$ cat config.mk
export PLATFORM = asap7
export DESIGN_NAME = exp_sp_arbiter
export DESIGN_NICKNAME = d
export VERILOG_FILES = /design/src/rtl/exp_sp_arbiter.sv
export SDC_FILE = /design/constraint.sdc
export NUM_CORES = 1
export LEC_CHECK = 0
export BUFFER_PORTS_ARGS = -buffer_cell BUFx2_ASAP7_75t_R
export CAP_MARGIN = 20
export CORE_MARGIN = 0.5
export CORE_UTILIZATION = 56
export CORNER = TC
export CTS_BUF_LIST = BUFx4_ASAP7_75t_R
export CTS_CLUSTER_DIAMETER = 30
export CTS_CLUSTER_SIZE = 20
export DETAILED_ROUTE_END_ITERATION = 10
export PLACE_DENSITY = 0.83
export SLEW_MARGIN = 20
export SYNTH_ARGS = -nofsm -noshare
export SYNTH_HDL_FRONTEND = slang
export SYNTH_SLANG_ARGS = --single-unit
$ cat constraint.sdc
# times in ps, capacitances in fF
create_clock -name clk -period 440 [get_ports clk]
set_input_delay 44 -clock clk [delete_from_list [all_inputs] [get_ports clk]]
set_output_delay 44 -clock clk [all_outputs]
set_load 3 [all_outputs]
$ cat src/rtl/exp_sp_arbiter.sv
// exp_sp_arbiter: round-robin front-end sharing one pipelined softplus/exp
// core between an SP requester and an EXP requester. In-flight ops are
// tracked in a tag pipeline aligned with the core latency, and each result
// is returned with its ID on the owning requester's response port.
// Optional protocol checker: define EXP_SP_ARB_CHK_EN to enable the sticky
// err flag; otherwise err is tied low.
module exp_sp_arbiter #(
  parameter int DW       = 16,
  parameter int IDW      = 4,
  parameter int LAT_CORE = 12
) (
  input  logic           clk,
  input  logic           rst,
  input  logic           en,
  input  logic           sp_req_v,
  output logic           sp_req_rdy,
  input  logic [DW-1:0]  sp_x,
  input  logic [IDW-1:0] sp_id,
  input  logic           exp_req_v,
  output logic           exp_req_rdy,
  input  logic [DW-1:0]  exp_x,
  input  logic [IDW-1:0] exp_id,
  output logic           core_v,
  output logic           core_mode,
  output logic [DW-1:0]  core_x,
  input  logic [DW-1:0]  core_y_s,
  input  logic           core_v_s,
  input  logic [DW-1:0]  core_y_e,
  input  logic           core_v_e,
  output logic           sp_rsp_v,
  output logic [DW-1:0]  sp_y,
  output logic [IDW-1:0] sp_rsp_id,
  output logic           exp_rsp_v,
  output logic [DW-1:0]  exp_y,
  output logic [IDW-1:0] exp_rsp_id,
  output logic           idle,
  output logic           err
);

  typedef enum logic {FAV_SP = 1'b0, FAV_EXP = 1'b1} side_t;

  typedef struct packed {
    logic           v;
    logic           mode;
    logic [IDW-1:0] id;
  } tag_t;

  side_t          rr_ptr;
  logic           grant_sp;
  logic           grant_exp;
  logic           grant;
  logic [IDW-1:0] issue_id;
  tag_t           tag_q [LAT_CORE];
  tag_t           head;
  logic           any_tag_v;

  // Grant selection: a lone requester wins, a tie goes to the favoured side.
  // NOTE: every combinational output gets a default first so no latch is inferred.
  always_comb begin
    grant_sp  = 1'b0;
    grant_exp = 1'b0;
    if (en) begin
      if (sp_req_v && exp_req_v) begin
        grant_sp  = (rr_ptr == FAV_SP);
        grant_exp = (rr_ptr == FAV_EXP);
      end else begin
        grant_sp  = sp_req_v;
        grant_exp = exp_req_v;
      end
    end
  end

  assign grant       = grant_sp | grant_exp;
  assign sp_req_rdy  = grant_sp;
  assign exp_req_rdy = grant_exp;

  // Fairness pointer moves only when a contested cycle is resolved.
  // NOTE: sequential state uses non-blocking assignments so every flop samples pre-edge values.
  always_ff @(posedge clk or posedge rst) begin
    if (rst) begin
      rr_ptr <= FAV_SP;
    end else if (sp_req_v && exp_req_v && grant) begin
      rr_ptr <= grant_sp ? FAV_EXP : FAV_SP;
    end
  end

  // Issue stage: register the accepted op onto the core inputs.
  always_ff @(posedge clk or posedge rst) begin
    if (rst) begin
      core_v    <= 1'b0;
      core_mode <= 1'b0;
      core_x    <= '0;
      issue_id  <= '0;
    end else begin
      core_v <= grant;
      if (grant) begin
        core_mode <= grant_sp;
        core_x    <= grant_sp ? sp_x : exp_x;
        issue_id  <= grant_sp ? sp_id : exp_id;
      end
    end
  end

  // Tag pipeline fed from the issue stage; its last entry lines up with the
  // core result cycle.
  // NOTE: this shift array is reset because its valid bits must be clear after reset;
  // stale core results are then dropped.
  always_ff @(posedge clk or posedge rst) begin
    if (rst) begin
      for (int i = 0; i < LAT_CORE; i++) tag_q[i] <= '0;
    end else begin
      tag_q[0] <= '{v: core_v, mode: core_mode, id: issue_id};
      for (int i = 1; i < LAT_CORE; i++) tag_q[i] <= tag_q[i-1];
    end
  end

  assign head = tag_q[LAT_CORE-1];

  // Any op still travelling through the tag pipeline.
  always_comb begin
    any_tag_v = 1'b0;
    for (int i = 0; i < LAT_CORE; i++) any_tag_v = any_tag_v | tag_q[i].v;
  end

  assign idle = ~any_tag_v & ~core_v & ~grant;

  // Registered responses: route the core result to the owner of the head tag.
  always_ff @(posedge clk or posedge rst) begin
    if (rst) begin
      sp_rsp_v   <= 1'b0;
      sp_y       <= '0;
      sp_rsp_id  <= '0;
      exp_rsp_v  <= 1'b0;
      exp_y      <= '0;
      exp_rsp_id <= '0;
    end else begin
      sp_rsp_v  <= head.v & head.mode & core_v_s;
      exp_rsp_v <= head.v & ~head.mode & core_v_e;
      if (head.v && head.mode && core_v_s) begin
        sp_y      <= core_y_s;
        sp_rsp_id <= head.id;
      end
      if (head.v && !head.mode && core_v_e) begin
        exp_y      <= core_y_e;
        exp_rsp_id <= head.id;
      end
    end
  end

`ifdef EXP_SP_ARB_CHK_EN
  logic chk_bad;

  // Compare core valids against what the head tag expects this cycle.
  always_comb begin
    chk_bad = core_v_s & core_v_e;
    if (head.v) begin
      if (head.mode) chk_bad = chk_bad | ~core_v_s | core_v_e;
      else           chk_bad = chk_bad | ~core_v_e | core_v_s;
    end else begin
      chk_bad = chk_bad | core_v_s | core_v_e;
    end
  end

  // Sticky error flag, cleared only by reset.
  always_ff @(posedge clk or posedge rst) begin
    if (rst)          err <= 1'b0;
    else if (chk_bad) err <= 1'b1;
  end
`else
  assign err = 1'b0;
`endif

endmodule

==> results of run 1 <==
report_power, final:
part	total, mW	internal [mW]	switching [mW]
registers	0.531	0.476	0.0557
logic	0.298	0.124	0.174
clock network	0.217	0.0843	0.133
total	1.05	0.684	0.363
worst paths after layout:
check,start,end,slack (ps),cells past startpoint
worst max-delay path,rr_ptr,sp_req_rdy,73,4
worst min-delay path,sp_x[2],core_x[2],7,4
max in group asynchronous,rst,exp_y[4],297,5
worst min register to register,tag_q[39],tag_q[33],41,1
worst max register to register,head[5],sp_y[5],161,4
min in group asynchronous,rst,sp_y[5],9,4
cells in the final DEF, fill, tap and decap left out, types with 3 or more instances in the layout:
cell	count
AND3x1_ASAP7_75t_R	21
OA21x2_ASAP7_75t_R	20
OR4x1_ASAP7_75t_R	20
AND4x1_ASAP7_75t_R	21
AOI221x1_ASAP7_75t_R	18
OA211x2_ASAP7_75t_R	18
INVx2_ASAP7_75t_R	8
INVx1_ASAP7_75t_R	193
AOI21x1_ASAP7_75t_R	20
INVx3_ASAP7_75t_R	3
BUFx4_ASAP7_75t_R	18
BUFx2_ASAP7_75t_R	147
BUFx3_ASAP7_75t_R	5
TIEHIx1_ASAP7_75t_R	137
DFFASRHQNx1_ASAP7_75t_R	137
INVx4_ASAP7_75t_R	5
layer usage:
layer	wire length [µm]	global-route usage, %	up-vias	part of all wire, %
M6	0	0	0	0
M3	671	20.39	415	50
M1	-	-	2001	-
M4	166	3.999	72	12
M2	464	23.74	2846	34
M5	45	3.197	0	3.3
M7	0	0	-	0
worst reg2reg max path, delay by kind of cell (launching register included):
kind            cells  stage delay (ps)
flops               1               63
compound gates      1               48
simple gates        1               85
buf+inv             2               65
sequential cells by signal, summed over array words and instances, names as in the netlist, 4 cells and up:
| name | count |
|---|---|
| core_x | 16 |
| exp_rsp_id | 4 |
| exp_y | 16 |
| head | 6 |
| issue_id | 4 |
| sp_rsp_id | 4 |
| sp_y | 16 |
| tag_q | 66 |
cells by family (layout without fill, tap and decap cells):
group / Yosys count / after routing / share of synthesized area, %
buffers and inverters: 225 / 381 / 13.68
AO/OA/AOI/OAI: 82 / 82 / 13.50
other: 2 / 138 / 0.1083
XOR/XNOR: 1 / 1 / 0.1985
flip-flops: 137 / 137 / 64.27
AND/OR/NAND/NOR: 68 / 68 / 8.246
layout make-up:
type,instances,area (µm²)
Timing Repair Buffer,153,11.30
Clock buffer,18,1.837
Tie cell,138,6.036
Tap cell,88,2.566
Inverter,196,8.646
Multi-Input combinational cell,151,17.73
Sequential cell,137,51.93
Clock inverter,14,1.021
Fill cell,678,40.71
metrics by stage:
| step | hold WS (ps) | power (mW) | setup slack, ps | util (%) |
|---|---|---|---|---|
| floorplan | 46.63 | 0.7454 | 26.05 | - |
| global placement | 47.23 | 0.8287 | 154.2 | 68.96 |
| detailed placement | 47.18 | 0.8365 | 151.0 | 68.96 |
| CTS | 5.151 | 1.049 | 74.97 | 71.29 |
| global route | 2.978 | 1.081 | 56.10 | 71.29 |
| finish | 7.470 | 1.046 | 72.80 | 71.29 |
timing repair:
item / in CTS / in global routing
hold buffers: 6 / 0
resized for setup: 0 / 0
endpoints found under the hold margin: 23 / 0
==> results.cfg, run 1 <==
[outcome]
run_status = finished, final reports clean

[placed_design]
placement.io_buffers = 141
weighted_congestion_at_the_end_of_routability_driven_global_placement = 0.5706
dpl_cell_area_um2 = 97.77
hpwlAfterDp_um = 971.4
place_inst = 857

[cts]
max-clock-path-buffers = 2
worst_setup_hold_path_clk_slew_ps = 24
worstSkewPairLatency_ps = 75
htreeDepth = 4
clock-root-buffer = BUFx4_ASAP7_75t_R
cts_tree = done
post-cts-setup-buffers = 0
cts_made_buffers = 17
clkSinkCount = 137

[timing]
layout_worst_path_cycle_share_pct = 83.45
timing.clock.skew_ps = 5.612
slew_of_the_pin_with_the_lowest_slew_margin_ps = 218.1
rsz0062_at_grt = no
final_max_slew_viol_count = 0
final_hold_violating_endpoints = 0
final_worst_path_period_need_ps = 367.2
setup_tns_ps = 0
setup_viol = 0
timing.max_slew.rel_slack_pct = 31.83
fmax_ghz = 2.723

[worst_setup_path]
setup.worst_path.class = reg2out
start_kind = flip-flop
path_cells = OAI21x1, BUFx3, INVx1, BUFx2
worst_path_largest_cell_delay_ps = 115
worst_path_max_delay_cell = DFFASRHQNx1_ASAP7_75t_R
timing.critical_path.to_type = output port
cp_data_arrival_time_ps = 323
worst_path_dominant_cell_family = flip-flops
critPathBufInv = 3
worst_path_maximum_fanout = 21
crit_required_ps = 396

[synthesis]
ys_seq_area_share_pct = 64.27
post_synth_inst_count = 515
async_set_or_reset_flop_fraction_in_the_synthesized_netlist_pct = 100.0
synth_top_area_cell = DFFASRHQNx1_ASAP7_75t_R
synth.yosys.warnings = 1
synth_ff_type = DFFASRHQNx1_ASAP7_75t_R
synth_common_cells = INVx1_ASAP7_75t_R, DFFASRHQNx1_ASAP7_75t_R, AND3x1_ASAP7_75t_R, AND4x1_ASAP7_75t_R
synth_most_common_cell = INVx1_ASAP7_75t_R
synth.top_cell.area_share_pct = 64.27
synth.distinct_cells = 24
ys_ff_latch = 137
cell_types_occupying_the_most_area_after_synthesis = DFFASRHQNx1_ASAP7_75t_R, INVx1_ASAP7_75t_R, AOI221x1_ASAP7_75t_R
syn_area_per_cell_um2 = 0.1569
synthesis.area_um2 = 80.80

[pwr]
power.ir.vdd_worst_uv = 2931
pwr_density_cell_mw_per_mm2 = 10350
total_leakage_power_nw = 58.51

[detailed_routing]
routed_wirelength_um = 1348
drt_pass1_iterations = 4
wl_per_cell_um = 1.506
remaining_drc_errors = 0
via_per_inst = 5.960
drt_iter0_drc = 126
routed-via-count = 5334
drt.antenna.violating_nets = 0

[grt]
first_pass_grt_wire_length_um = 2233
globalRouteTotalUtil_pct = 10.35
globalRoute.totalOverflow = 0
grt_start_max_net_pins = 117
grt_pass1_vias = 5104

[layout]
synthToLayoutAreaGrowth_pct = 25.08
layout-drive-gt1-share_pct = 28.62
num_antenna_cells = 0
nNetsFinal = 873
finalInstanceArea_um2 = 101.1
instances_no_fill = 895

[die]
area_of_the_die_um2 = 169.3
core_um2 = 141.8
placementRows = 44
die_width_um = 13.01
die_height_um = 13.01
effective_utilization_at_floorplan_pct = 56.99
i_o_pin_cnt = 143

[hold_path]
worst_hold_path_type = in2reg

[flow_run]
cap_viol_max_count = 0
No activity file was read; power rests on OpenSTA's default activity.
==> run 2, diff against run 1 <==
Clock period 440 ps to 360 ps, I/O delays scaled along.
==> results.cfg, run 2 (synthesized netlist as in run 1, its figures left out) <==
[layout]
largest_register = tag_q
finalInstanceArea_um2 = 102.5
synthToLayoutAreaGrowth_pct = 26.87
num_antenna_cells = 0
largest_reg_flops = 66
layout-drive-gt1-share_pct = 30.18
final_common_cell = INVx1_ASAP7_75t_R
final_cell_mix = INVx1_ASAP7_75t_R, BUFx2_ASAP7_75t_R, DFFASRHQNx1_ASAP7_75t_R, TIEHIx1_ASAP7_75t_R
instances_no_fill = 913
nNetsFinal = 892

[pwr]
power.ir.vdd_worst_uv = 3286
total_leakage_power_nw = 60.04
pwr_density_cell_mw_per_mm2 = 12550

[outcome]
run_status = finished with violations
violated_checks = hold timing

[grt]
globalRoute.totalOverflow = 0
globalRouteTotalUtil_pct = 10.42
grt_start_max_net_pins = 60
grt_pass1_vias = 5061
first_pass_grt_wire_length_um = 2272

[placed_design]
weighted_congestion_at_the_end_of_routability_driven_global_placement = 0.5484
hpwlAfterDp_um = 977.9
dpl_cell_area_um2 = 97.95
placement.io_buffers = 141
place_ws_ps = 110.0
place_inst = 859

[cts]
worstSkewPairLatency_ps = 74
cts_tree = done
htreeDepth = 4
post-cts-setup-buffers = 0
cts_made_buffers = 17
max-clock-path-buffers = 2
worst_setup_hold_path_clk_slew_ps = 23
clock-root-buffer = BUFx4_ASAP7_75t_R
clkSinkCount = 137

[die]
effective_utilization_at_floorplan_pct = 56.99
area_of_the_die_um2 = 169.3
die_width_um = 13.01
core_um2 = 141.8
i_o_pin_cnt = 143
placementRows = 44
die_height_um = 13.01

[timing]
rsz0062_at_grt = no
layout_worst_path_cycle_share_pct = 90.84
final_max_slew_viol_count = 0
final_hold_violating_endpoints = 1
setup_tns_ps = 0
setup_viol = 0
whs_ps = -1.744
final.setup.worst_slack_ps = 32.96
timing.clock.skew_ps = 4.779
final_worst_path_period_need_ps = 327.0
timing.max_slew.rel_slack_pct = 52.15
fmax_ghz = 3.058
slew_of_the_pin_with_the_lowest_slew_margin_ps = 153.1

[worst_setup_path]
regToRegStartpoint = rr_ptr
worst_path_maximum_fanout = 21
path_cells = OAI21x1, INVx1, BUFx2
worst_path_largest_cell_delay_ps = 116
setup.worst_path.class = reg2out
timing.critical_path.to_type = output port
start_kind = flip-flop
startpoint = rr_ptr
cp_data_arrival_time_ps = 291
worst_path_max_delay_cell = DFFASRHQNx1_ASAP7_75t_R
crit_required_ps = 324

[detailed_routing]
via_per_inst = 5.938
route.layer.m2.wl_um = 485
remaining_drc_errors = 0
routed_wirelength_um = 1373
drt_pass1_iterations = 4
m4_length_um = 165
drt_iter0_drc = 167
drt.antenna.violating_nets = 0
routed-via-count = 5421
wl_per_cell_um = 1.504
detailroute.wirelength.m3_um = 682

[hold_path]
worst_hold_path_type = in2async

[flow_run]
cap_viol_max_count = 0
-- run 2: worst max-delay path, delay by kind of cell, from the launching register on --
kind / cells / cell delay [ps]
flip-flops: 1 / 116
buffers and inverters: 2 / 48
AO/OA/AOI/OAI: 1 / 51
-- run 2: power breakdown --
group | internal [mW] | switching, mW
combinational | 0.154 | 0.214
clock | 0.107 | 0.162
sequential | 0.581 | 0.0679
-- run 2: cell type report --
cell class | instances | area, µm²
flip-flops and latches | 137 | 51.93
fillers | 634 | 39.26
multi-input cells | 151 | 17.73
repair buffers | 172 | 12.71
inverters | 196 | 8.646
tie cells | 138 | 6.036
well taps | 88 | 2.566
clock buffers | 19 | 1.939
clock inverters | 12 | 0.9477
-- run 2: final timing paths --
kind / to / slack (ps) / cells after the start
worst max register to register: issue_id[2] / 100 / 3
worst min register to register: tag_q[43] / 43 / 1
min in group clk: exp_y[15] / 5 / 4
worst max-delay path: sp_req_rdy / 33 / 3
max in group asynchronous: tag_q[25] / 230 / 4
worst min-delay path: rr_ptr / -2 / 3
-- run 2: metrics by stage --
| step | power [mW] | util (%) |
|---|---|---|
| floorplan | 0.9092 | - |
| global placement | 1.014 | 69.09 |
| detailed placement | 1.022 | 69.09 |
| CTS | 1.288 | 71.89 |
| global route | 1.328 | 72.31 |
| finish | 1.286 | 72.31 |
-- run 2: repair_timing --
item,CTS,global route
setup endpoints to repair,0,0
hold buffers,15,8
endpoints found under the hold margin,69,8
resized for setup,0,0
-- run 2: layer usage --
layer | part of all wire (%) | up-vias | track usage (%)
M1 | - | 2038 | -
M2 | 35 | 2904 | 24.28
M3 | 50 | 405 | 20.11
M4 | 12 | 74 | 3.854
M5 | 2.9 | 0 | 3.524
M6 | 0 | 0 | 0
M7 | 0 | - | 0
==> run 3, diff against run 2 <==
Settings changed: CELL_PAD_IN_SITES_DETAIL_PLACEMENT from default to 0, CELL_PAD_IN_SITES_GLOBAL_PLACEMENT from default to 1, CORE_UTILIZATION 56 to 45, PLACE_DENSITY 0.83 to default, PLACE_DENSITY_LB_ADDON from default to 0.1.
==> results.cfg, run 3 (synthesized netlist as in run 1, its figures left out) <==
[outcome]
run_status = finished, final reports clean

[die]
die_width_um = 14.40
core_um2 = 176.5
i_o_pin_cnt = 143
placementRows = 49
area_of_the_die_um2 = 207.4
die_height_um = 14.40
effective_utilization_at_floorplan_pct = 45.79

[layout]
layout-drive-gt1-share_pct = 31.59
final_cell_mix = INVx1_ASAP7_75t_R, BUFx2_ASAP7_75t_R, DFFASRHQNx1_ASAP7_75t_R, TIEHIx1_ASAP7_75t_R
nNetsFinal = 908
largest_register = tag_q
num_antenna_cells = 0
final_common_cell = INVx1_ASAP7_75t_R
fill_cells = 979
synthToLayoutAreaGrowth_pct = 28.91
largest_reg_flops = 66

[timing]
setup_tns_ps = 0
whs_ps = 5.218
rsz0062_at_grt = no
timing.max_slew.rel_slack_pct = 53.57
setup_viol = 0
final_max_slew_viol_count = 0
final_worst_path_period_need_ps = 315.8
layout_worst_path_cycle_share_pct = 87.73
final_hold_violating_endpoints = 0
final.setup.worst_slack_ps = 44.18
timing.clock.skew_ps = 4.790
fmax_ghz = 3.166
slew_of_the_pin_with_the_lowest_slew_margin_ps = 148.6

[placed_design]
weighted_congestion_at_the_end_of_routability_driven_global_placement = 0.5545
place_ws_ps = 93.92
placement.io_buffers = 141
hpwlAfterDp_um = 967

[detailed_routing]
drt_iter0_drc = 147
drt_pass1_iterations = 4
wl_per_cell_um = 1.456
routed_wirelength_um = 1369
remaining_drc_errors = 0
routed-via-count = 5389
drt.antenna.violating_nets = 0
via_per_inst = 5.733

[cts]
htreeDepth = 4
max-clock-path-buffers = 2
worstSkewPairLatency_ps = 74
clkSinkCount = 137
cts_made_buffers = 17
clock-root-buffer = BUFx4_ASAP7_75t_R
post_cts_resize_count = 0
cts_tree = done
holdBufCountCts = 25
post-cts-setup-buffers = 0
worst_setup_hold_path_clk_slew_ps = 24

[pwr]
power.ir.vdd_worst_uv = 3475
pwr_density_cell_mw_per_mm2 = 12480
total_leakage_power_nw = 61.43

[worst_setup_path]
timing.critical_path.to_type = output port
start_kind = flip-flop
worst_path_maximum_fanout = 21
worst_path_dominant_cell_family = buffers and inverters
cp_data_arrival_time_ps = 280
path_cells = BUFx3, OAI21x1, INVx1, BUFx2
worst_path_largest_cell_delay_ps = 58
worst_path_max_delay_cell = DFFASRHQNx1_ASAP7_75t_R
critPathBufInv = 3
crit_required_ps = 324
setup.worst_path.class = reg2out
r2r_setup_slack_ps = 116

[grt]
grt_start_max_net_pins = 72
first_pass_grt_wire_length_um = 2309
globalRoute.totalOverflow = 0
globalRouteTotalUtil_pct = 8.444
grt_pass1_vias = 5221

[flow_run]
cap_viol_max_count = 0

[hold_path]
worst_hold_path_type = in2reg
## run 3: changes by cell type in the layout (fill, tap and decap cells not counted)
cell | before | now
BUFx2_ASAP7_75t_R | 164 | 179
INVx3_ASAP7_75t_R | 2 | 3
INVx6_ASAP7_75t_R | 0 | 1
INVx2_ASAP7_75t_R | 5 | 3
BUFx4_ASAP7_75t_R | 19 | 18
BUFx3_ASAP7_75t_R | 7 | 8
INVx5_ASAP7_75t_R | 1 | 3
## run 3: per-layer routing
layer  vias to the layer above  global-route usage, %  wire [µm]
M7                           -                      0          0
M6                           0                      0          0
M5                           0                  3.315         49
M4                          73                  3.416        122
M3                         309                  15.96        669
M2                        2936                  19.27        528
M1                        2071                      -          -
## run 3: worst paths after layout
check,to,cells after the start,from
max in group asynchronous,exp_rsp_id[2],5,rst
min,exp_y[2],4,core_y_e[2]
max,sp_req_rdy,4,rr_ptr
min reg2reg,tag_q[25],1,tag_q[31]
max reg2reg,sp_y[0],3,head[5]
min in group asynchronous,sp_y[5],4,rst
## run 3: metrics by stage
stage	power (mW)	cell area, µm²	instances	util, %
after floorplan	0.9092	86.77	651	-
after global placement	1.020	98.33	870	55.72
after detailed placement	1.025	98.33	870	55.72
after CTS	1.307	103.2	927	58.49
after global routing	1.348	104.2	940	59.03
final	1.300	104.2	940	59.03
## run 3: where the power goes
group          internal [mW]  total, mW  switching (mW)
logic                  0.158      0.380           0.222
registers              0.581      0.638          0.0571
clock network          0.108      0.282           0.174
total                  0.847       1.30           0.454
## run 3: tightest hold or removal path: stages
cell and delay [ps]:
BUFx2_ASAP7_75t_R 15, INVx1_ASAP7_75t_R 7, AND4x1_ASAP7_75t_R 30, AOI21x1_ASAP7_75t_R 9
## run 3: layout make-up
type | count | area [µm²] | area share, %
Tap cell | 98 | 2.858 | 2.744
Timing Repair Buffer | 188 | 13.89 | 13.34
Sequential cell | 137 | 51.93 | 49.86
Clock buffer | 18 | 1.837 | 1.764
Multi-Input combinational cell | 151 | 17.73 | 17.02
Inverter | 196 | 8.646 | 8.301
Tie cell | 138 | 6.036 | 5.795
Clock inverter | 14 | 1.225 | 1.176
